**config.mk**
```make
export PLATFORM = ihp-sg13g2
export DESIGN_NAME = matrix_slot_allocator
export DESIGN_NICKNAME = d
export VERILOG_FILES = /design/src/rtl/matrix_slot_allocator.sv
export SDC_FILE = /design/constraint.sdc
export NUM_CORES = 1
export LEC_CHECK = 0
export BUFFER_PORTS_ARGS = -buffer_cell sg13g2_buf_2
export CAP_MARGIN = 30
export CORE_ASPECT_RATIO = 1.2
export CORE_MARGIN = 20
export CORE_UTILIZATION = 25
export CTS_CLUSTER_DIAMETER = 60
export DETAILED_ROUTE_END_ITERATION = 8
export GPL_TIMING_DRIVEN = 0
export PLACE_DENSITY = 0.47
export SYNTH_ARGS = -nofsm -noshare
export SYNTH_HDL_FRONTEND = slang
export SYNTH_SLANG_ARGS = --single-unit
```
**constraint.sdc**
```tcl
create_clock -name clk -period 3.45 [get_ports clk]
set_input_delay 0.1725 -clock clk [delete_from_list [all_inputs] [get_ports clk]]
set_output_delay 0.1725 -clock clk [all_outputs]
set_load 0.01 [all_outputs]
```
**src/rtl/matrix_slot_allocator.sv**
```systemverilog
// Slot allocator between the UART input stage and the matrix RAM: grants slot base
// addresses, range-checks forwarded writes and keeps committed per-slot metadata.
module matrix_slot_allocator #(
    parameter int SLOTS       = 16,
    parameter int SLOT_WORDS  = 25,
    parameter int MAX_PER_DIM = 2,
    parameter int DATA_W      = 32
) (
    input  logic              clk,
    input  logic              rst_n,
    input  logic              in_active,
    input  logic              alloc_req,
    input  logic [2:0]        alloc_m,
    input  logic [2:0]        alloc_n,
    output logic [8:0]        alloc_base,
    output logic              alloc_ready,
    input  logic              wr_en,
    input  logic [8:0]        wr_addr,
    input  logic [DATA_W-1:0] wr_data,
    input  logic              commit,
    output logic              mem_we,
    output logic [8:0]        mem_addr,
    output logic [DATA_W-1:0] mem_wdata,
    output logic              wr_oob,
    input  logic [3:0]        q_slot,
    output logic              q_valid,
    output logic [2:0]        q_m,
    output logic [2:0]        q_n,
    output logic [8:0]        q_base,
    output logic [4:0]        valid_count
);
    localparam int IDX_W = $clog2(SLOTS);
    localparam int CNT_W = $clog2(SLOTS + 1);

    typedef enum logic [1:0] {S_IDLE, S_SCAN, S_GRANT, S_HOLD} state_t;
    state_t state, state_nx;

    logic [SLOTS-1:0] slot_valid, slot_pend, valid_nx, pend_nx;
    logic [2:0]       slot_m [SLOTS];
    logic [2:0]       slot_n [SLOTS];
    logic [15:0]      slot_stamp [SLOTS];
    logic [15:0]      seq;

    logic [2:0]       lat_m, lat_n;
    logic [IDX_W-1:0] scan_idx, same_idx, free_idx, old_idx, sel_idx;
    logic [CNT_W-1:0] same_cnt;
    logic             same_found, free_found, old_found, sel_ok, grant_fire;
    logic [15:0]      same_age, old_age, scan_age;
    logic             scan_v, scan_p, scan_same;

    logic [8:0]       grant_base;
    logic [9:0]       grant_lim;
    logic             have_grant, wr_hit;

    function automatic logic [8:0] slot_base(input logic [IDX_W-1:0] idx);
        return 9'(idx) * 9'(SLOT_WORDS);
    endfunction

    function automatic logic [4:0] popcount(input logic [SLOTS-1:0] v);
        logic [4:0] c;
        c = '0;
        for (int i = 0; i < SLOTS; i++) c = c + 5'(v[i]);
        return c;
    endfunction

    assign scan_v    = slot_valid[scan_idx];
    assign scan_p    = slot_pend[scan_idx];
    assign scan_same = (slot_m[scan_idx] == lat_m) && (slot_n[scan_idx] == lat_n);
    assign scan_age  = seq - slot_stamp[scan_idx];

    always_comb begin
        sel_ok  = 1'b0;
        sel_idx = '0;
        if (same_found && same_cnt >= CNT_W'(MAX_PER_DIM)) begin
            sel_ok  = 1'b1;
            sel_idx = same_idx;
        end else if (free_found) begin
            sel_ok  = 1'b1;
            sel_idx = free_idx;
        end else if (old_found) begin
            sel_ok  = 1'b1;
            sel_idx = old_idx;
        end
    end

    assign grant_fire = (state == S_GRANT) && sel_ok && in_active;

    always_comb begin
        state_nx = state;
        case (state)
            S_IDLE:  if (alloc_req) state_nx = S_SCAN;
            S_SCAN:  if (scan_idx == IDX_W'(SLOTS - 1)) state_nx = S_GRANT;
            S_GRANT: state_nx = sel_ok ? S_HOLD : S_IDLE;
            S_HOLD:  if (!alloc_req) state_nx = S_IDLE;
            default: state_nx = S_IDLE;
        endcase
        if (!in_active) state_nx = S_IDLE;
    end

    always_ff @(posedge clk or negedge rst_n) begin
        if (!rst_n) state <= S_IDLE;
        else        state <= state_nx;
    end

    // Commit validates slots pending before this cycle; the slot granted now stays pending.
    always_comb begin
        valid_nx = slot_valid;
        pend_nx  = slot_pend;
        if (commit) begin
            valid_nx = slot_valid | slot_pend;
            pend_nx  = '0;
        end
        if (grant_fire) begin
            valid_nx[sel_idx] = 1'b0;
            pend_nx[sel_idx]  = 1'b1;
        end
        if (!in_active) begin
            valid_nx = slot_valid;
            pend_nx  = '0;
        end
    end

    always_ff @(posedge clk or negedge rst_n) begin
        if (!rst_n) begin
            slot_valid <= '0;
            slot_pend  <= '0;
            seq        <= '0;
            for (int i = 0; i < SLOTS; i++) begin
                slot_m[i]     <= '0;
                slot_n[i]     <= '0;
                slot_stamp[i] <= '0;
            end
        end else begin
            slot_valid <= valid_nx;
            slot_pend  <= pend_nx;
            if (grant_fire) begin
                slot_m[sel_idx]     <= lat_m;
                slot_n[sel_idx]     <= lat_n;
                slot_stamp[sel_idx] <= seq;
                seq                 <= seq + 16'd1;
            end
        end
    end

    // Scan trackers: strict '>' on age keeps ties on the lower index.
    always_ff @(posedge clk or negedge rst_n) begin
        if (!rst_n) begin
            lat_m <= '0; lat_n <= '0; scan_idx <= '0; same_cnt <= '0;
            same_found <= 1'b0; same_idx <= '0; same_age <= '0;
            free_found <= 1'b0; free_idx <= '0;
            old_found  <= 1'b0; old_idx  <= '0; old_age  <= '0;
        end else if (state == S_IDLE && alloc_req && in_active) begin
            lat_m <= alloc_m; lat_n <= alloc_n; scan_idx <= '0; same_cnt <= '0;
            same_found <= 1'b0; free_found <= 1'b0; old_found <= 1'b0;
        end else if (state == S_SCAN) begin
            scan_idx <= scan_idx + 1'b1;
            if ((scan_v || scan_p) && scan_same) same_cnt <= same_cnt + 1'b1;
            if (!scan_v && !scan_p && !free_found) begin
                free_found <= 1'b1;
                free_idx   <= scan_idx;
            end
            if (scan_v && scan_same && (!same_found || scan_age > same_age)) begin
                same_found <= 1'b1;
                same_idx   <= scan_idx;
                same_age   <= scan_age;
            end
            if (scan_v && (!old_found || scan_age > old_age)) begin
                old_found <= 1'b1;
                old_idx   <= scan_idx;
                old_age   <= scan_age;
            end
        end
    end

    assign wr_hit = have_grant && (wr_addr >= grant_base) && ({1'b0, wr_addr} < grant_lim);

    always_ff @(posedge clk or negedge rst_n) begin
        if (!rst_n) begin
            alloc_ready <= 1'b0; alloc_base <= '0;
            grant_base  <= '0;   grant_lim  <= '0; have_grant <= 1'b0;
            mem_we <= 1'b0; mem_addr <= '0; mem_wdata <= '0; wr_oob <= 1'b0;
            q_valid <= 1'b0; q_m <= '0; q_n <= '0; q_base <= '0; valid_count <= '0;
        end else begin
            alloc_ready <= grant_fire;
            if (grant_fire) begin
                alloc_base <= slot_base(sel_idx);
                grant_base <= slot_base(sel_idx);
                grant_lim  <= {1'b0, slot_base(sel_idx)} + 10'(lat_m) * 10'(lat_n);
                have_grant <= 1'b1;
            end else if (!in_active) begin
                have_grant <= 1'b0;
            end
            // Write stage: one-cycle registered forward to the RAM.
            mem_we <= wr_en && wr_hit;
            if (wr_en && wr_hit) begin
                mem_addr  <= wr_addr;
                mem_wdata <= wr_data;
            end
            if (grant_fire)            wr_oob <= 1'b0;
            else if (wr_en && !wr_hit) wr_oob <= 1'b1;
            // Query stage: committed state only.
            q_valid     <= slot_valid[IDX_W'(q_slot)];
            q_m         <= slot_valid[IDX_W'(q_slot)] ? slot_m[IDX_W'(q_slot)] : 3'd0;
            q_n         <= slot_valid[IDX_W'(q_slot)] ? slot_n[IDX_W'(q_slot)] : 3'd0;
            q_base      <= slot_base(IDX_W'(q_slot));
            valid_count <= popcount(slot_valid);
        end
    end
endmodule

```
**ihp-sg13g2_excerpts/config.mk**
```make
# Excerpt of ihp-sg13g2/config.mk
# A value set with ?= is a default, which the design's own settings replace.
export DONT_USE_CELLS += \
sg13g2_lgcp_1 \
sg13g2_sighold \
sg13g2_slgcp_1 \
sg13g2_dfrbp_2
export IO_PLACER_V ?= Metal2
export IO_PLACER_H ?= Metal3
export CORE_MARGIN ?= 17.5
export PLACE_DENSITY ?= 0.65
export MIN_ROUTING_LAYER    ?= Metal2
export MAX_ROUTING_LAYER    ?= Metal5
```
**ihp-sg13g2_excerpts/tech.lef**
```lef
# Excerpt of ihp-sg13g2/lef/sg13g2_tech.lef
LAYER Metal2
  TYPE ROUTING ;
  DIRECTION VERTICAL ;
  PITCH 0.48 ;
  WIDTH 0.20 ;
END Metal2
LAYER Metal3
  TYPE ROUTING ;
  DIRECTION HORIZONTAL ;
  PITCH 0.42 ;
  WIDTH 0.20 ;
END Metal3
LAYER Metal4
  TYPE ROUTING ;
  DIRECTION VERTICAL ;
  PITCH 0.48 ;
  WIDTH 0.20 ;
END Metal4
LAYER Metal5
  TYPE ROUTING ;
  DIRECTION HORIZONTAL ;
  PITCH 0.42 ;
  WIDTH 0.20 ;
END Metal5
# Excerpt of ihp-sg13g2/lef/sg13g2_stdcell.lef
SITE CoreSite
  CLASS CORE ;
  SIZE 0.48 BY 3.78 ;
END CoreSite
```
**ihp-sg13g2_excerpts/setRC.tcl**
```tcl
# Excerpt of ihp-sg13g2/setRC.tcl
# Resistance in kohm and capacitance in pF, per um of wire. Final timing uses extracted values instead.
set_layer_rc -layer Metal2 -resistance 2.53519E-03 -capacitance 1.69121E-04
set_layer_rc -layer Metal3 -resistance 1.54329E-03 -capacitance 1.82832E-04
set_layer_rc -layer Metal4 -resistance 6.31424E-04 -capacitance 1.66454E-04
set_layer_rc -layer Metal5 -resistance 6.84051E-04 -capacitance 8.57431E-05
set_wire_rc -signal -resistance 2.07259E-03 -capacitance 1.73072E-04
set_wire_rc -clock -resistance 2.48603E-03 -capacitance 1.44812E-04
```
**ihp-sg13g2_excerpts/cells.lib**
```liberty
/* An excerpt, not the whole library; the values are those that the flow read. Cells: for some kinds
   of gate, the type with the most total area after synthesis (run 1). Some cells of the worst setup
   path after synthesis (run 1) are included. Some of that path's arcs have their delay table, with
   only the index points near the path's slews and loads. Of an arc's conditions, only those that
   set its delay on the path are kept. Further tables are examples, with their first few index
   points only. Other cells, attributes and tables are omitted. */
/* ihp-sg13g2/lib/sg13g2_stdcell_typ_1p20V_25C.lib */
library (sg13g2_stdcell_typ_1p20V_25C) {
  delay_model : table_lookup;
  capacitive_load_unit (1,pf);
  leakage_power_unit : "1pW";
  time_unit : "1ns";
  voltage_unit : "1V";
  nom_temperature : 25;
  nom_voltage : 1.2;
  operating_conditions (sg13g2_stdcell_typ_1p20V_25C) {
    process : 1;
    temperature : 25;
    voltage : 1.2;
  }
  power_lut_template (POWER_7x7ds1) {
    variable_1 : input_transition_time;
    variable_2 : total_output_net_capacitance;
  }
  lu_table_template (TIMING_DELAY_7x7ds1) {
    variable_1 : input_net_transition;
    variable_2 : total_output_net_capacitance;
  }
  power_lut_template (passive_POWER_7x1ds1) {
    variable_1 : input_transition_time;
  }
  cell (sg13g2_and2_1) {
    area : 9.072;
    pin (X) {
      direction : "output";
      function : "(A*B)";
      timing () {
        related_pin : "B";
        timing_sense : positive_unate;
        timing_type : combinational;
        cell_rise (TIMING_DELAY_7x7ds1) {
          index_1 ("0.0186, 0.0966");
          index_2 ("0.001, 0.0234");
          values ( \
            "0.0708644, 0.139707", \
            "0.101782, 0.171414" \
          );
        }
      }
    }
    pin (A) {
      direction : "input";
      capacitance : 0.00254256;
    }
    pin (B) {
      direction : "input";
      capacitance : 0.00253612;
    }
  }
  cell (sg13g2_buf_8) {
    area : 23.5872;
    pin (X) {
      direction : "output";
      function : "A";
      timing () {
        related_pin : "A";
        timing_sense : positive_unate;
        timing_type : combinational;
        cell_rise (TIMING_DELAY_7x7ds1) {
          index_1 ("0.0186, 0.0966, 0.174");
          index_2 ("0.001, 0.1872");
          values ( \
            "0.0558704, 0.128711", \
            "0.0936785, 0.167695", \
            "0.118276, 0.194256" \
          );
        }
      }
    }
    pin (A) {
      direction : "input";
      capacitance : 0.00856578;
    }
  }
  cell (sg13g2_dfrbpq_1) {
    area : 48.9888;
    cell_leakage_power : 510.516;
    pin (Q) {
      direction : "output";
      function : "IQ";
      timing () {
        related_pin : "CLK";
        timing_sense : non_unate;
        timing_type : rising_edge;
        cell_rise (TIMING_DELAY_7x7ds1) {
          index_1 ("0.0186, 0.0966");
          index_2 ("0.001, 0.0234");
          values ( \
            "0.156312, 0.221556", \
            "0.193883, 0.259702" \
          );
        }
      }
    }
    pin (CLK) {
      direction : "input";
      capacitance : 0.00276968;
      internal_power () {
        rise_power (passive_POWER_7x1ds1) {
          index_1 ("0.0186, 0.0966");
          values ( \
            "0.0110468, 0.0106605" \
          );
        }
      }
    }
    pin (D) {
      direction : "input";
      capacitance : 0.00141962;
    }
    pin (RESET_B) {
      direction : "input";
      capacitance : 0.00508666;
    }
    ff (IQ,IQN) {
      clear : "RESET_B'";
      clocked_on : "CLK";
      next_state : "D";
    }
  }
  cell (sg13g2_mux4_1) {
    area : 38.1024;
    cell_leakage_power : 464.975;
    pin (X) {
      direction : "output";
      function : "(A0*(!S0*!S1))+(A1*(S0*!S1))+(A2*(!S0*S1))+(A3*(S0*S1))";
      timing () {
        related_pin : "S0";
        timing_sense : negative_unate;
        timing_type : combinational;
        when : "(A2 * !A3 * S1)";
        cell_fall (TIMING_DELAY_7x7ds1) {
          index_1 ("0.174, 0.3294, 0.6408");
          index_2 ("0.001, 0.0234");
          values ( \
            "0.259685, 0.3404", \
            "0.296848, 0.377372", \
            "0.352369, 0.433161" \
          );
        }
      }
      internal_power () {
        related_pin : "S1";
        rise_power (POWER_7x7ds1) {
          index_1 ("0.0186, 0.0966");
          index_2 ("0.001, 0.0234, 0.039");
          values ( \
            "0.00743647, 0.00773567, 0.00778137", \
            "0.00772987, 0.00809227, 0.00811607" \
          );
        }
      }
    }
    pin (A0) {
      direction : "input";
      capacitance : 0.0027824;
    }
    pin (A1) {
      direction : "input";
      capacitance : 0.00275974;
    }
    pin (A2) {
      direction : "input";
      capacitance : 0.00278105;
    }
    pin (A3) {
      direction : "input";
      capacitance : 0.00284281;
    }
    pin (S0) {
      direction : "input";
      capacitance : 0.00824878;
    }
    pin (S1) {
      direction : "input";
      capacitance : 0.00501805;
    }
  }
  cell (sg13g2_nand4_1) {
    area : 10.8864;
    pin (Y) {
      direction : "output";
      function : "!(A*B*C*D)";
      timing () {
        related_pin : "D";
        timing_sense : negative_unate;
        timing_type : combinational;
        cell_fall (TIMING_DELAY_7x7ds1) {
          index_1 ("0.0186, 0.0966");
          index_2 ("0.001, 0.0234");
          values ( \
            "0.0829563, 0.26089", \
            "0.108794, 0.289985" \
          );
        }
      }
    }
    pin (A) {
      direction : "input";
      capacitance : 0.00287103;
    }
    pin (B) {
      direction : "input";
      capacitance : 0.00301034;
    }
    pin (C) {
      direction : "input";
      capacitance : 0.00302907;
    }
    pin (D) {
      direction : "input";
      capacitance : 0.00299934;
    }
  }
  cell (sg13g2_nor2b_1) {
    area : 9.072;
    pin (Y) {
      direction : "output";
      function : "!(A+!B_N)";
      timing () {
        related_pin : "B_N";
        timing_sense : positive_unate;
        timing_type : combinational;
        cell_rise (TIMING_DELAY_7x7ds1) {
          index_1 ("0.0966, 0.174");
          index_2 ("0.001, 0.0234, 0.039");
          values ( \
            "0.105429, 0.236985, 0.327056", \
            "0.126989, 0.258726, 0.348764" \
          );
        }
      }
    }
    pin (A) {
      direction : "input";
      capacitance : 0.00292348;
    }
    pin (B_N) {
      direction : "input";
      capacitance : 0.00226593;
    }
  }
  cell (sg13g2_o21ai_1) {
    area : 9.072;
    cell_leakage_power : 126.64;
    pin (Y) {
      direction : "output";
      function : "!((A1+A2)*B1)";
    }
    pin (A1) {
      direction : "input";
      capacitance : 0.00337155;
    }
    pin (A2) {
      direction : "input";
      capacitance : 0.0033406;
    }
    pin (B1) {
      direction : "input";
      capacitance : 0.00320963;
    }
  }
  cell (sg13g2_xor2_1) {
    area : 14.5152;
    pin (X) {
      direction : "output";
      function : "(A^B)";
      timing () {
        related_pin : "B";
        timing_sense : positive_unate;
        timing_type : combinational;
        when : "!A";
        cell_fall (TIMING_DELAY_7x7ds1) {
          index_1 ("0.0186, 0.0966, 0.174");
          index_2 ("0.001, 0.0234, 0.039");
          values ( \
            "0.0809645, 0.141876, 0.177067", \
            "0.112178, 0.174534, 0.210026", \
            "0.133433, 0.197358, 0.233275" \
          );
        }
      }
    }
    pin (A) {
      direction : "input";
      capacitance : 0.00574527;
    }
    pin (B) {
      direction : "input";
      capacitance : 0.00513561;
    }
  }
}
```
Word-level counts from Yosys, hierarchy flattened
Index checks and enable logic that the tools add are counted.
{"block": "op_classes", "addsub": 20, "n_mul": 3, "magnitude_cmp": 13, "eq_ne": 10, "mux": 67, "n_bitwise": 8, "n_reduce_logical": 42}
{"cell": "$bwmux W256", "count": 1}
{"cell": "$mux W16", "count": 8}
{"cell": "$bwmux W48", "count": 2}
{"cell": "$bmux W16 S4", "count": 1}
{"cell": "$demux W16 S4", "count": 1}
{"cell": "$add A5 B1 Y5", "count": 11}
{"cell": "$bmux W3 S4", "count": 4}
{"cell": "$mux W3", "count": 11}
{"cell": "$gt A16 B16 Y1", "count": 2}
{"cell": "$or A16 B16 Y16", "count": 2}
{"cell": "$mux W1", "count": 20}
{"cell": "$mux W4", "count": 5}
{"cell": "$logic_and A1 B1 Y1", "count": 18}
{"cell": "$mul A4 B5 Y9 const B", "count": 2}
{"cell": "$add A16 B1 Y16 const B", "count": 1}
{"cell": "$and A16 B16 Y16", "count": 1}
{"cell": "$not A16 Y16", "count": 1}
{"cell": "$sub A16 B16 Y16", "count": 1}
{"cell": "$ge A5 B5 Y1 const B", "count": 3}
{"cell": "$lt A4 B5 Y1 const B", "count": 3}
{"cell": "$mux W5", "count": 3}
{"cell": "$not A4 Y5", "count": 3}
{"cell": "$bmux W1 S4", "count": 3}
{"cell": "$demux W3 S4", "count": 1}
{"cell": "other kinds (29)", "count": 55}
{"block": "word_totals", "register_bits": 549, "inputBits": 57, "output_inout_bits": 74}

Longest topological paths before layout
Gate-level depths: netlist (run 1).
{"block": "depth", "ltp_word": 15, "mapped_depth": 26}

Worst setup path before layout (run 1)
OpenSTA, ideal clock, no wires.
{"block": "synth_timing", "kind": "flip-flop to flip-flop", "startpoint": "register scan_idx[0]", "endpoint": "register same_cnt[4]", "setup_ns": 0.122, "t_arrival_ns": 2.889, "required_ns": 3.328, "setup_slack_ns": 0.439, "path_stages_with_launch": 19, "path_buffers": 9, "period_less_slack_ns": 3.011, "path_cell_list": "dfrbpq_1 > buf_8 > buf_8 > buf_4 > buf_4 > buf_2 > buf_4 > buf_4 > buf_2 > mux4_1 > mux4_1 > xnor2_1 > nor4_1 > nor2b_1 > and2_1 > buf_1 > nand4_1 > xor2_1 > nor2_1"}
{"block": "synth_between", "elab_chain_cells": 9}
{"item": "start: declaration", "line": "45", "source": "logic [IDX_W-1:0] scan_idx, same_idx, free_idx, old_idx, sel_idx;"}
{"item": "start signal: assignment", "line": "156", "source": "scan_idx <= scan_idx + 1'b1;"}
{"item": "$not A4 Y5 (implied by the code)", "line": "68", "source": "assign scan_same = (slot_m[scan_idx] == lat_m) && (slot_n[scan_idx] == lat_n);"}
{"item": "$bmux W3 S4", "line": "68"}
{"item": "$mux W3 (implied by the code) (2 in a row)", "line": "68"}
{"item": "$eq A3 B3 Y1", "line": "68"}
{"item": "$logic_and A1 B1 Y1", "line": "68"}
{"item": "$logic_and A1 B1 Y1 *", "line": "157", "source": "if ((scan_v || scan_p) && scan_same) same_cnt <= same_cnt + 1'b1;"}
{"item": "$reduce_bool A2 Y1 (no source line) *"}
{"item": "$reduce_and A2 Y1 (no source line) *"}
{"item": "end signal: assignment", "line": "157"}
{"item": "end: declaration", "line": "46", "source": "logic [CNT_W-1:0] same_cnt;"}
Every way passes the cells marked *; elsewhere a longest branch is shown, timed or not. The select of a mux whose other input is x is not followed.
A chain may end at the register's enable or synchronous reset.

Worst setup path after layout (run 1)
{"block": "layout_timing", "startpoint": "register scan_idx[1]", "endpoint": "register same_age[9]"}
{"block": "layout_between", "elab_chain_cells": 9}
{"item": "$not A4 Y5 (implied by the code)", "line": "68, 69"}
{"item": "$bmux W16 S4 / $bmux W3 S4 (equally long branches)", "line": "69, 68"}
{"item": "$mux W16 (implied by the code) / $mux W3 (equally long branches) (2 in a row)", "line": "69, 68"}
{"item": "$sub A16 B16 Y16 / $eq A3 B3 Y1 (equally long branches)", "line": "69, 68"}
{"item": "$gt A16 B16 Y1 / $logic_and A1 B1 Y1 (equally long branches)", "line": "162, 68"}
{"item": "$logic_or A1 B1 Y1 / $logic_and A1 B1 Y1 (equally long branches)", "line": "162", "source": "if (scan_v && scan_same && (!same_found || scan_age > same_age)) begin"}
{"item": "$logic_and A1 B1 Y1", "line": "162"}
{"item": "$reduce_and A3 Y1 (no source line)"}
{"item": "end signal: assignment", "line": "165", "source": "same_age <= scan_age;"}
{"item": "end: declaration", "line": "48", "source": "logic [15:0] same_age, old_age, scan_age;"}
Parallel ways exist; a longest one is shown, timed or not. The select of a mux whose other input is x is not followed.

Use of the excerpt's cells after synthesis (run 1)
{"cell_type": "dfrbpq_1", "count": 548, "total_area_um2": 26845.9}
{"cell_type": "mux4_1", "count": 141, "total_area_um2": 5372.4}
{"cell_type": "o21ai_1", "count": 322, "total_area_um2": 2921.2}
{"cell_type": "buf_8", "count": 16, "total_area_um2": 377.4}
{"cell_type": "and2_1", "count": 38, "total_area_um2": 344.7}
{"cell_type": "xor2_1", "count": 23, "total_area_um2": 333.8}
{"cell_type": "nand4_1", "count": 25, "total_area_um2": 272.2}
{"cell_type": "nor2b_1", "count": 24, "total_area_um2": 217.7}
{"cell_type": "other types (31)", "count": 1495, "total_area_um2": 15383.0}
{"cell_type": "all cells", "count": 2632, "total_area_um2": 52068.3}

Cell delays on the worst setup path before layout (run 1)
OpenSTA, ideal clock, no wires.
{"block": "synth_launch", "kind": "flip-flop to flip-flop", "launch_clock_arrival_ns": 0.0000}
{"cell_type": "dfrbpq_1", "pins": "CLK -> Q", "edge_in_out": "rise -> rise", "in_slew_ns": 0.0000, "fanout": 1, "load_pF": 0.0087, "cell_delay_ns": 0.1698, "t_out_ns": 0.1698}
{"cell_type": "buf_8", "pins": "A -> X", "edge_in_out": "rise -> rise", "in_slew_ns": 0.0467, "fanout": 8, "load_pF": 0.0529, "cell_delay_ns": 0.0899, "t_out_ns": 0.2597}
{"cell_type": "buf_8", "pins": "A -> X", "edge_in_out": "rise -> rise", "in_slew_ns": 0.0405, "fanout": 10, "load_pF": 0.0464, "cell_delay_ns": 0.0843, "t_out_ns": 0.3440}
{"cell_type": "buf_4", "pins": "A -> X", "edge_in_out": "rise -> rise", "in_slew_ns": 0.0372, "fanout": 10, "load_pF": 0.0739, "cell_delay_ns": 0.1405, "t_out_ns": 0.4845}
{"cell_type": "buf_4", "pins": "A -> X", "edge_in_out": "rise -> rise", "in_slew_ns": 0.0885, "fanout": 10, "load_pF": 0.0911, "cell_delay_ns": 0.1829, "t_out_ns": 0.6674}
{"cell_type": "buf_2", "pins": "A -> X", "edge_in_out": "rise -> rise", "in_slew_ns": 0.1052, "fanout": 10, "load_pF": 0.0923, "cell_delay_ns": 0.2313, "t_out_ns": 0.8986}
{"cell_type": "buf_4", "pins": "A -> X", "edge_in_out": "rise -> rise", "in_slew_ns": 0.1962, "fanout": 10, "load_pF": 0.0923, "cell_delay_ns": 0.2273, "t_out_ns": 1.1259}
{"cell_type": "buf_4", "pins": "A -> X", "edge_in_out": "rise -> rise", "in_slew_ns": 0.1084, "fanout": 10, "load_pF": 0.0788, "cell_delay_ns": 0.1819, "t_out_ns": 1.3079}
{"cell_type": "buf_2", "pins": "A -> X", "edge_in_out": "rise -> rise", "in_slew_ns": 0.0943, "fanout": 10, "load_pF": 0.0888, "cell_delay_ns": 0.2223, "t_out_ns": 1.5302}
{"cell_type": "mux4_1", "pins": "S0 -> X", "edge_in_out": "rise -> fall", "in_slew_ns": 0.1890, "fanout": 1, "load_pF": 0.0027, "cell_delay_ns": 0.2695, "t_out_ns": 1.7997}
{"cell_type": "mux4_1", "pins": "A1 -> X", "edge_in_out": "fall -> fall", "in_slew_ns": 0.0398, "fanout": 1, "load_pF": 0.0051, "cell_delay_ns": 0.1846, "t_out_ns": 1.9842}
{"cell_type": "xnor2_1", "pins": "B -> Y", "edge_in_out": "fall -> fall", "in_slew_ns": 0.0514, "fanout": 1, "load_pF": 0.0030, "cell_delay_ns": 0.0935, "t_out_ns": 2.0777}
{"cell_type": "nor4_1", "pins": "C -> Y", "edge_in_out": "fall -> rise", "in_slew_ns": 0.0510, "fanout": 2, "load_pF": 0.0054, "cell_delay_ns": 0.1601, "t_out_ns": 2.2378}
{"cell_type": "nor2b_1", "pins": "B_N -> Y", "edge_in_out": "rise -> rise", "in_slew_ns": 0.1543, "fanout": 2, "load_pF": 0.0077, "cell_delay_ns": 0.1609, "t_out_ns": 2.3986}
{"cell_type": "and2_1", "pins": "B -> X", "edge_in_out": "rise -> rise", "in_slew_ns": 0.0843, "fanout": 1, "load_pF": 0.0023, "cell_delay_ns": 0.1009, "t_out_ns": 2.4996}
{"cell_type": "buf_1", "pins": "A -> X", "edge_in_out": "rise -> rise", "in_slew_ns": 0.0252, "fanout": 4, "load_pF": 0.0144, "cell_delay_ns": 0.0919, "t_out_ns": 2.5914}
{"cell_type": "nand4_1", "pins": "D -> Y", "edge_in_out": "rise -> fall", "in_slew_ns": 0.0682, "fanout": 1, "load_pF": 0.0050, "cell_delay_ns": 0.1320, "t_out_ns": 2.7234}
{"cell_type": "xor2_1", "pins": "B -> X", "edge_in_out": "fall -> fall", "in_slew_ns": 0.0993, "fanout": 1, "load_pF": 0.0028, "cell_delay_ns": 0.1180, "t_out_ns": 2.8415}
{"cell_type": "nor2_1", "pins": "B -> Y", "edge_in_out": "fall -> rise", "in_slew_ns": 0.0522, "fanout": 1, "load_pF": 0.0014, "cell_delay_ns": 0.0478, "t_out_ns": 2.8893}
{"block": "synth_path_end", "t_arrival_ns": 2.8893, "required_ns": 3.3278, "setup_slack_ns": 0.4385}

==> results of run 1 <==
[where the power goes]
group	switching, mW	internal (mW)
Combinational	3.44	4.09
Sequential	0.297	9.76
Clock	2.18	4.35
Total	5.92	18.2
[metrics by stage]
step / utilization, % / TNS [ns] / setup slack, ns / cells / hold slack (ns)
6_report: 30.9 / -5.72 / -0.210 / 3310 / 0.110
5_1_grt: 30.9 / -15.61 / -0.512 / 3310 / 0.00470
4_1_cts: 30.5 / -8.39 / -0.305 / 3285 / 0.00743
3_5_place_dp: 26.8 / -220.33 / -4.12 / 3047 / 0.270
3_3_place_gp: 25.8 / -2187.42 / -4.44 / 2759 / 0.269
2_1_floorplan: - / 0 / 0.439 / 2632 / 0.205
[cell usage after synthesis, drive strengths merged (25+ instances only)]
| library cell | number |
|---|---|
| mux2 | 253 |
| nand2b | 25 |
| nor3 | 28 |
| a21o | 26 |
| buf | 310 |
| mux4 | 141 |
| o21ai | 322 |
| xnor2 | 69 |
| a221oi | 29 |
| and2 | 38 |
| nand4 | 25 |
| nand2 | 368 |
| inv | 75 |
| nand3 | 57 |
| a21oi | 64 |
| a22oi | 35 |
| nor2 | 101 |
| dfrbpq | 548 |
[sequential cells by signal, indices dropped and copies added (netlist names), 3 cells and up]
register / flops
free_idx: 4
grant_base: 9
grant_lim: 9
lat_m: 3
lat_n: 3
mem_addr: 9
mem_wdata: 32
old_age: 16
old_idx: 4
q_base: 9
q_m: 3
q_n: 3
same_age: 16
same_cnt: 5
same_idx: 4
scan_idx: 4
seq: 16
slot_m: 48
slot_n: 48
slot_pend: 16
slot_stamp: 256
slot_valid: 16
valid_count: 5
[cell families after synthesis]
kind of cell              after synthesis  synth area share (%)
DFF                                   548                  51.6
AOI/OAI and AO/OA                     476                  8.92
xor gates and xnor gates               92                  2.56
and+or+nand+nor                       737                  11.7
muxes                                 394                  19.1
buffers and inverters                 385                  6.09
[per-layer routing]
layer   wire, um  part of all wire [%]
Metal2     78900                    52
Metal3     64000                    43
Metal5        62                 0.041
Metal4      7420                   4.9
[repair_timing]
action                                  4_1_cts  5_1_grt
hold buffers                                 52        1
pin swaps                                    34       34
endpoints found under the setup margin      290      279
gates resized for setup                     219      102
endpoints found under the hold margin        52        1
setup buffers                                73       29
[critical path: cells and delay by family, from the launching register on]
kind            cells  cell delay [ns]
buf+inv            22             1.74
simple gates        5             0.64
mux                 3             0.47
xor+xnor            1             0.29
flops               1             0.20
compound gates      2             0.17
[worst max path at each step]
stage	start	to	slack, ns	depth (start not counted)
after floorplan	scan_idx[0]$_DFFE_PN0P_	same_cnt[4]$_DFFE_PN0P_	0.44	18
after global placement	rst_n	seq[14]$_DFFE_PN0P_	-4.44	1
after detailed placement	scan_idx[1]$_DFFE_PN0P_	same_idx[2]$_DFFE_PN0P_	-4.12	29
after CTS	scan_idx[1]$_DFFE_PN0P_	same_idx[2]$_DFFE_PN0P_	-0.31	32
after global routing	scan_idx[0]$_DFFE_PN0P_	same_age[12]$_DFFE_PN0P_	-0.51	30
final	scan_idx[1]$_DFFE_PN0P_	same_age[9]$_DFFE_PN0P_	-0.21	33
[final cells by class]
| cell class | instances | area share, % |
|---|---|---|
| flip-flops and latches | 548 | 42.2 |
| clock buffers | 105 | 7.35 |
| inverters | 75 | 0.687 |
| multi-input cells | 1699 | 34.9 |
| repair buffers | 570 | 9.91 |
| plain buffers | 302 | 4.86 |
| clock inverters | 11 | 0.114 |
==> impl_metrics.ini, run 1 <==
[run_status]
status = finished with violations
violations = max-fanout violations, negative setup slack

[worst_setup_path]
cp-start-kind = register
crit_fanout = 8
path_common_cell = buf_16
worstPathRequired_ns = 3.67
max_stage_delay_ns = 0.29
worstRegToRegCells = 33
cp-end-kind = register
slowest_stage = xnor2_1
r2r_end = same_age[9]$_DFFE_PN0P_
arrival_ns = 3.88
worstSetupPathType = reg -> reg
ff2ff_setup_slack_ns = -0.21
regToRegStartpoint = scan_idx[1]$_DFFE_PN0P_

[timing]
rsz0062_at_grt = true
slew_viol_final = 0
worst_pin_slew_ns = 0.550
relSlewSlack_pct = 78.1
period_needed_ns = 3.66
drv_fanout = 1
layout_setup_ws_ns = -0.210
fmax_mhz = 273
finalHoldViolCount = 0
skew_ns = 0.0273
post-route-period-util_pct = 106
setup_viol = 38

[synth]
seq_area_frac_synth_pct = 51.6
ys_ff_latch = 548
netlist_top_cells_area = dfrbpq_1, mux4_1, mux2_1, o21ai_1, nand2_1
synth_ff_type = dfrbpq_1
ys_types = 39
yosys.area.top_type = dfrbpq_1
yosysTopAreaCellShare_pct = 51.6
synthCells = 2632
syn_area_per_cell_um2 = 19.8
ys_warn_count = 1
synth_area_um2 = 52100
mappedNetlistNets = 2689

[floorplanning]
die_y_um = 540
initial_core_util_pct = 25.3
nWellTaps = 0
ios = 131
fp.dieW_um = 457
core_um2 = 206000
die_area_um2 = 247000
rows = 131

[route]
firstDrtPassIters = 4
route.detailed.wl_per_inst_um = 45.5
drc_errors = 0
postRouteAntennaNets = 0
wl_um = 150000
viasPerCell = 7.02
vias = 23200
first_iter_violations = 1477

[run]
maxCapViolCount = 0

[global_route]
antenna_found_initial = 3
gr-usage-metal2_pct = 19.6
gr-usage-metal4_pct = 0.480
grt-busiest-layer = Metal2
overflow = 0
grt_pass1_wl_um = 208000
use_metal3_pct = 11.7
grt_max_degree = 17
grt_use_total_pct = 7.72
grt_pass1_vias = 23100

[hold_path]
worstHoldStart = in_active
hold_depth = 2
min_path_type = in -> reg
min_to = have_grant$_DFFE_PN0P_

[layout]
regArea_um2 = 26800
layout_commonest_cell = dfrbpq_1
syn_to_final_growth_pct = 22.2
fin_area_um2 = 63600
layout.nets = 3345
diodes = 0
multi_input_area_um2 = 22200
layout_common_cells = dfrbpq_1, buf_1, nand2_1
fill_cells = 13200
drive_gt1_share_pct = 14.8

[placement]
dp_hpwl_um = 114000
placed_area_um2 = 55300
port_buffers = 127
routabilityCongestion = 0.489

[clock_network]
worstSkewPairLatency_ns = 0.36
cts_sinks = 548
cts_tree = built
cts_buffers = 92
clk_pin_slew_ns = 0.02
cts_root_buffer = buf_16
clk_path_buf_depth = 3
h-tree-depth = 4

[pwr]
ir_worst_vdd_mv = 10.6
leakage_nw = 9360
power_density_nw_per_um2 = 379
fin_total_pwr_mw = 24.1
No activity file was read; power rests on OpenSTA's default activity.
==> run 2, diff against run 1 <==
--- a/config.mk
+++ b/config.mk
@@ -9,11 +9,11 @@
 export CAP_MARGIN = 30
 export CORE_ASPECT_RATIO = 1.2
 export CORE_MARGIN = 20
-export CORE_UTILIZATION = 25
+export CORE_UTILIZATION = 55
 export CTS_CLUSTER_DIAMETER = 60
 export DETAILED_ROUTE_END_ITERATION = 8
 export GPL_TIMING_DRIVEN = 0
-export PLACE_DENSITY = 0.47
+export PLACE_DENSITY = 0.82
 export SYNTH_ARGS = -nofsm -noshare
 export SYNTH_HDL_FRONTEND = slang
 export SYNTH_SLANG_ARGS = --single-unit
==> constraint.sdc (replaced) <==
create_clock -name clk -period 3.45 [get_ports clk]
set_input_delay 0.1725 -clock clk [delete_from_list [all_inputs] [get_ports clk]]
set_output_delay 0.1725 -clock clk [all_outputs]
set_load 0.1 [all_outputs]
==> run 2 against run 1 <==
  * The run still ends with max-fanout violations, negative setup slack unresolved
  * Fmax down 5.1%
  * Via count rose by 15%
  * Sequential share of layout area up 0.72 points
  * Routed wire length increased by 2.2%
  * First-iteration DRC count is 120% higher
  * Combinational power up 8.8%
  * Design area fell by 1.7%
  * Die area down 51%
  * Count of clock-buffer cells in the layout decreased by 5
  * Core utilization rose by 36 points
  * Largest cell class unchanged
  * Highest routed layer unchanged
==> impl_metrics.ini, run 2 (synthesis results as in run 1) <==
[layout]
layout.nets = 3297
syn_to_final_growth_pct = 20.1
top_regs = slot_stamp x256, slot_m x48, slot_n x48
layout_common_cells = dfrbpq_1, buf_1, nand2_1
diodes = 0
post-route-util_pct = 67.1
drive_gt1_share_pct = 14.3
largest_register_ffs = 256
top_register = slot_stamp
layout_commonest_cell = dfrbpq_1
fill_cells = 3578

[worst_setup_path]
max_stage_delay_ns = 0.26
cp-start-kind = register
crit_fanout = 8
slowest_stage = nand4_1
arrival_ns = 4.06
worstRegToRegCells = 29
cp-end-kind = register
path_common_cell = buf_16
worstSetupPathType = reg -> reg
worstPathRequired_ns = 3.65

[route]
wl_metal3_um = 57400
vias = 26800
postRouteAntennaNets = 0
route.detailed.wl_per_inst_um = 47.2
firstDrtPassIters = 7
wl_um = 154000
first_iter_violations = 3311
wl_metal4_um = 28800
wl_metal2_um = 66600
viasPerCell = 8.22
drc_errors = 0

[clock_network]
h-tree-depth = 4
cts_buffers = 88
worstSkewPairLatency_ns = 0.33
cts_sinks = 548
cts_tree = built
cts_root_buffer = buf_16
clk_path_buf_depth = 3
clk_pin_slew_ns = 0.02

[pwr]
leakage_nw = 2540
ir_worst_vdd_mv = 9.26
power_density_nw_per_um2 = 393
fin_total_pwr_mw = 24.6

[timing]
period_needed_ns = 3.85
finalHoldViolCount = 0
worst_pin_slew_ns = 0.540
slew_viol_final = 0
relSlewSlack_pct = 78.4
setup_viol = 38
rsz0062_at_grt = true
post-route-period-util_pct = 112
skew_ns = 0.0131
layout_setup_ws_ns = -0.405
fmax_mhz = 259
drv_fanout = 1

[global_route]
grt_pass1_wl_um = 213000
antenna_found_initial = 0
overflow = 0
grt_max_degree = 17
grt_pass1_vias = 24400
grt_use_total_pct = 15.7

[placement]
dp_hpwl_um = 100000
port_buffers = 127
routabilityCongestion = 0.547
dp_slack_ns = -3.68

[hold_path]
hold_depth = 2
min_path_type = in -> reg

[floorplanning]
core_um2 = 93200
ios = 131
initial_core_util_pct = 55.8
rows = 88
die_y_um = 377
nWellTaps = 0
die_area_um2 = 121000
fp.dieW_um = 321

[run_status]
status = finished with violations
violations = max-fanout violations, negative setup slack

[run]
maxCapViolCount = 0
-- run 2: cell count changes in the layout (fill, tap and decap cells not counted), sizes merged --
cell         change
buf              -7
dlygate4sd3     -42
inv              -5
-- run 2: metal layers --
layer	track usage, %	up-vias	share of wire (%)
Metal1	-	11000	-
Metal2	38.5	12800	43
Metal3	20.6	2817	37
Metal4	5.99	125	19
Metal5	0.147	-	0.55
-- run 2: timing repair --
item / in CTS / in global routing
pin swaps: 48 / 44
endpoints found under the setup margin: 138 / 303
endpoints found under the hold margin: 10 / 1
resized for setup: 181 / 104
hold buffers: 10 / 1
setup buffers: 66 / 40
-- run 2: critical path: cells and delay by family, from the launching register on --
kind / cells / cell delay (ns)
DFF: 1 / 0.20
AOI/OAI and AO/OA: 4 / 0.70
buffers and inverters: 14 / 1.19
muxes: 5 / 0.75
and+or+nand+nor: 6 / 0.87
-- run 2: where the power goes --
| part | switching [mW] | total (mW) | internal, mW |
|---|---|---|---|
| Combinational | 4.18 | 8.20 | 4.02 |
| Sequential | 0.356 | 10.1 | 9.76 |
| Clock | 2.10 | 6.29 | 4.19 |
| Total | 6.64 | 24.6 | 18.0 |
-- run 2: stage by stage --
| step | area, um2 | hold slack (ns) | setup TNS (ns) | instances |
|---|---|---|---|---|
| 2_1_floorplan | 52100 | 0.205 | 0 | 2632 |
| 3_3_place_gp | 53200 | 0.269 | -1694.84 | 2759 |
| 3_5_place_dp | 55300 | 0.270 | -154.07 | 3046 |
| 4_1_cts | 61700 | 0.000302 | -7.56 | 3221 |
| 5_1_grt | 62600 | -0.00507 | -18.75 | 3256 |
| 6_report | 62600 | 0.0447 | -11.99 | 3256 |
-- run 2: layout make-up --
type                    count  area, um2  share of cell area, %
plain buffers             298       2980                   4.76
clock buffers             100       4510                   7.22
clock inverters             6       32.7                 0.0522
inverters                  75        428                  0.685
multi-input cells        1699      22200                   35.6
flip-flops and latches    548      26900                   42.9
repair buffers            530       5500                   8.80
-- run 2: path summary, 6_finish.rpt --
path                                     startpoint                          end  slack (ns)
max                         scan_idx[1]$_DFFE_PN0P_      same_idx[2]$_DFFE_PN0P_       -0.40
min in group asynchronous                     rst_n     mem_wdata[3]$_DFFE_PN0P_        0.56
min reg2reg                grant_lim[0]$_DFFE_PN0P_     grant_lim[0]$_DFFE_PN0P_        0.28
max in group asynchronous                     rst_n  slot_stamp[212]$_DFFE_PN0P_        2.08
min                                      wr_data[7]     mem_wdata[7]$_DFFE_PN0P_        0.04
max reg2reg                 scan_idx[1]$_DFFE_PN0P_      same_idx[2]$_DFFE_PN0P_       -0.40
==> run 3, diff against run 2 <==
--- a/config.mk
+++ b/config.mk
@@ -5,6 +5,7 @@
 export SDC_FILE = /design/constraint.sdc
 export NUM_CORES = 1
 export LEC_CHECK = 0
+export ABC_AREA = 1
 export BUFFER_PORTS_ARGS = -buffer_cell sg13g2_buf_2
 export CAP_MARGIN = 30
 export CORE_ASPECT_RATIO = 1.2
==> run 3 against run 2 <==
  * The flow finishes with violations (max-fanout violations)
  * Sequential power increased by 9%
  * Routed wire length decreased by 5.9%
  * Synthesized area decreased by 3.6%
  * First-iteration DRC count decreased by 12%
  * Flip-flop and latch count unchanged
  * Cell count increased by 18%
  * Critical path depth increased by 4
  * Die area decreased by 3.2%
  * Critical path type unchanged
==> impl_metrics.ini, run 3 <==
[timing]
rsz0062_at_grt = true
worst_pin_slew_ns = 0.577
fmax_mhz = 296
skew_ns = 0.0224
period_needed_ns = 3.38
drv_fanout = 1
post-route-period-util_pct = 97.9
finalHoldViolCount = 0
slew_viol_final = 0
relSlewSlack_pct = 77.0
setup_viol = 0

[floorplanning]
core_um2 = 89600
nWellTaps = 0
rows = 86
die_y_um = 371
die_area_um2 = 117000
fp.dieW_um = 316
ios = 131
initial_core_util_pct = 56.0

[worst_setup_path]
worstPathRequired_ns = 3.65
worstSetupPathType = reg -> reg
path_common_cell = nand2_2
ff2ff_setup_slack_ns = 0.07
worstRegToRegCells = 33
slowest_stage = nand3_1
r2r_end = same_age[0]$_DFFE_PN0P_
crit_fanout = 8
arrival_ns = 3.58
max_stage_delay_ns = 0.19
cp-start-kind = register
regToRegStartpoint = scan_idx[0]$_DFFE_PN0P_
cp-end-kind = register

[pwr]
switching_share_pct = 33.3
power_frac_comb_pct = 39.5
ir_worst_vdd_mv = 18.9
p_int_mw = 18.9
p_clk_share_pct = 21.8
fin_total_pwr_mw = 28.3
leakage_nw = 2300
switchingPower_mw = 9.43
pwr-share-seq_pct = 38.7
power_density_nw_per_um2 = 464

[synth]
syn_area_per_cell_um2 = 15.6
synth-xor-area-share_pct = 1.97
ys_warn_count = 1
yosys.area_share.simple_pct = 22.1
netlist_top_cells_area = dfrbpq_1, nand2_1, o21ai_1, nand3_1, a21oi_1
synth_ff_type = dfrbpq_1
mappedNetlistNets = 3266
yosys.area.top_type = dfrbpq_1
synth-compound-area-share_pct = 14.4
synth_comb_area_leader = simple AND/OR/NAND/NOR gates
muxShareOfSynthArea_pct = 1.34
yosysTopAreaCellShare_pct = 53.5
synth_common_cells = nand2_1, dfrbpq_1, o21ai_1
ys_ff_latch = 548
ys_types = 33
yosysMostFrequentCell = nand2_1
seq_area_frac_synth_pct = 53.5
synth_area_um2 = 50200
synthCells = 3209

[route]
postRouteAntennaNets = 0
viasPerCell = 7.30
first_iter_violations = 2913
firstDrtPassIters = 5
route.detailed.wl_per_inst_um = 37.5
drc_errors = 0
vias = 28200
wl_um = 145000

[placement]
port_buffers = 127
dp.cells = 3667
routabilityCongestion = 0.482
dp_hpwl_um = 103000

[run]
maxCapViolCount = 0

[clock_network]
clk_pin_slew_ns = 0.03
cts_root_buffer = buf_16
cts_tree = built
cts_sinks = 548
clk_path_buf_depth = 3
worstSkewPairLatency_ns = 0.34
cts_buffers = 87
h-tree-depth = 4

[global_route]
antenna_found_initial = 0
grt_use_total_pct = 15.3
grt_pass1_vias = 25900
grt_max_degree = 17
grt_pass1_wl_um = 205000
overflow = 0

[layout]
largest_register_ffs = 256
layout_commonest_cell = nand2_1
drive_gt1_share_pct = 13.7
post-route-util_pct = 68.0
layout_common_cells = nand2_1, dfrbpq_1, buf_1
instances_no_fill = 3858
multi_input_area_um2 = 20200
fill_cells = 3874
syn_to_final_growth_pct = 21.5
layout.nets = 3902
top_regs = slot_stamp x256, slot_m x48, slot_n x48
regArea_um2 = 26800
diodes = 0
top_register = slot_stamp

[run_status]
status = finished with violations
violations = max-fanout violations

[hold_path]
hold_depth = 2
min_path_type = in -> reg
min_to = mem_wdata[6]$_DFFE_PN0P_
worstHoldStart = wr_data[6]
[run 3: cell count changes after synthesis, sizes merged, moves of 128 or more]
cell / before / now
o21ai: 322 / 450
nand2: 368 / 722
nand3: 57 / 272
nand2b: 25 / 156
mux2: 253 / 37
mux4: 141 / 0
[run 3: area by class of cell]
type                            count  area share [%]
Sequential cell                   548            44.1
Multi-Input combinational cell   2222            33.1
Timing Repair Buffer              551            9.46
Clock buffer                       98            7.26
Buffer                            256            4.38
Inverter                          179            1.67
Clock inverter                      4          0.0506
[run 3: cell families (layout without fill, tap and decap cells)]
| group | count (synthesis) | count (layout) |
|---|---|---|
| AO/OA/AOI/OAI | 759 | 759 |
| XOR/XNOR | 68 | 68 |
| buffers and inverters | 439 | 1088 |
| flip-flops | 548 | 548 |
| multiplexers | 37 | 37 |
| AND/OR/NAND/NOR | 1358 | 1358 |
[run 3: power groups by stage]
stage	logic [mW]	clock network (mW)	registers, mW
finish	11.2	6.16	11.0
global route	11.9	6.31	11.0
CTS	10.1	6.06	10.9
detailed placement	9.22	0	10.9
global placement	8.64	0	11.1
floorplan	5.59	0	11.9
[run 3: critical path: cells and delay by family (launching register included)]
kind            cells  cell delay (ns)
compound gates      4             0.43
xor+xnor            1             0.12
buf+inv             9             0.84
flops               1             0.18
simple gates       19             1.67
[run 3: worst max path at each step]
stage | from | to | slack [ns] | cells after the start
2_1_floorplan | scan_idx[1]$_DFFE_PN0P_ | same_idx[0]$_DFFE_PN0P_ | 0.82 | 33
3_3_place_gp | rst_n | mem_wdata[15]$_DFFE_PN0P_ | -3.69 | 1
3_5_place_dp | scan_idx[1]$_DFFE_PN0P_ | same_cnt[4]$_DFFE_PN0P_ | -1.98 | 31
4_1_cts | scan_idx[0]$_DFFE_PN0P_ | same_cnt[4]$_DFFE_PN0P_ | 0.008 | 33
5_1_grt | scan_idx[0]$_DFFE_PN0P_ | same_age[14]$_DFFE_PN0P_ | -0.16 | 34
6_report | scan_idx[0]$_DFFE_PN0P_ | same_age[0]$_DFFE_PN0P_ | 0.07 | 33
[run 3: layer usage]
layer   vias to the layer above  wire [um]  GRT usage (%)
Metal1                    12400          -              -
Metal3                     2291      58300           22.1
Metal2                    13300      64000           37.0
Metal4                      113      21500           3.83
Metal5                        -       1030          0.162
[run 3: what timing repair did]
| action | in CTS | in global routing |
|---|---|---|
| endpoints found under the setup margin | 56 | 51 |
| resized for setup | 171 | 123 |
| pin swaps | 11 | 44 |
| setup buffers | 28 | 37 |
| endpoints found under the hold margin | 28 | 3 |
| hold buffers | 28 | 3 |
[run 3: through the flow]
stage / setup TNS (ns) / setup slack [ns] / hold WS [ns] / cell area, um2
6_report: 0 / 0.0707 / 0.0500 / 60900
3_3_place_gp: -1834.74 / -3.69 / 0.269 / 51300
4_1_cts: 0 / 0.00752 / 0.00162 / 59700
2_1_floorplan: 0 / 0.820 / 0.205 / 50200
5_1_grt: -4.90 / -0.156 / -0.00341 / 60900
3_5_place_dp: -87.83 / -1.98 / 0.270 / 53700
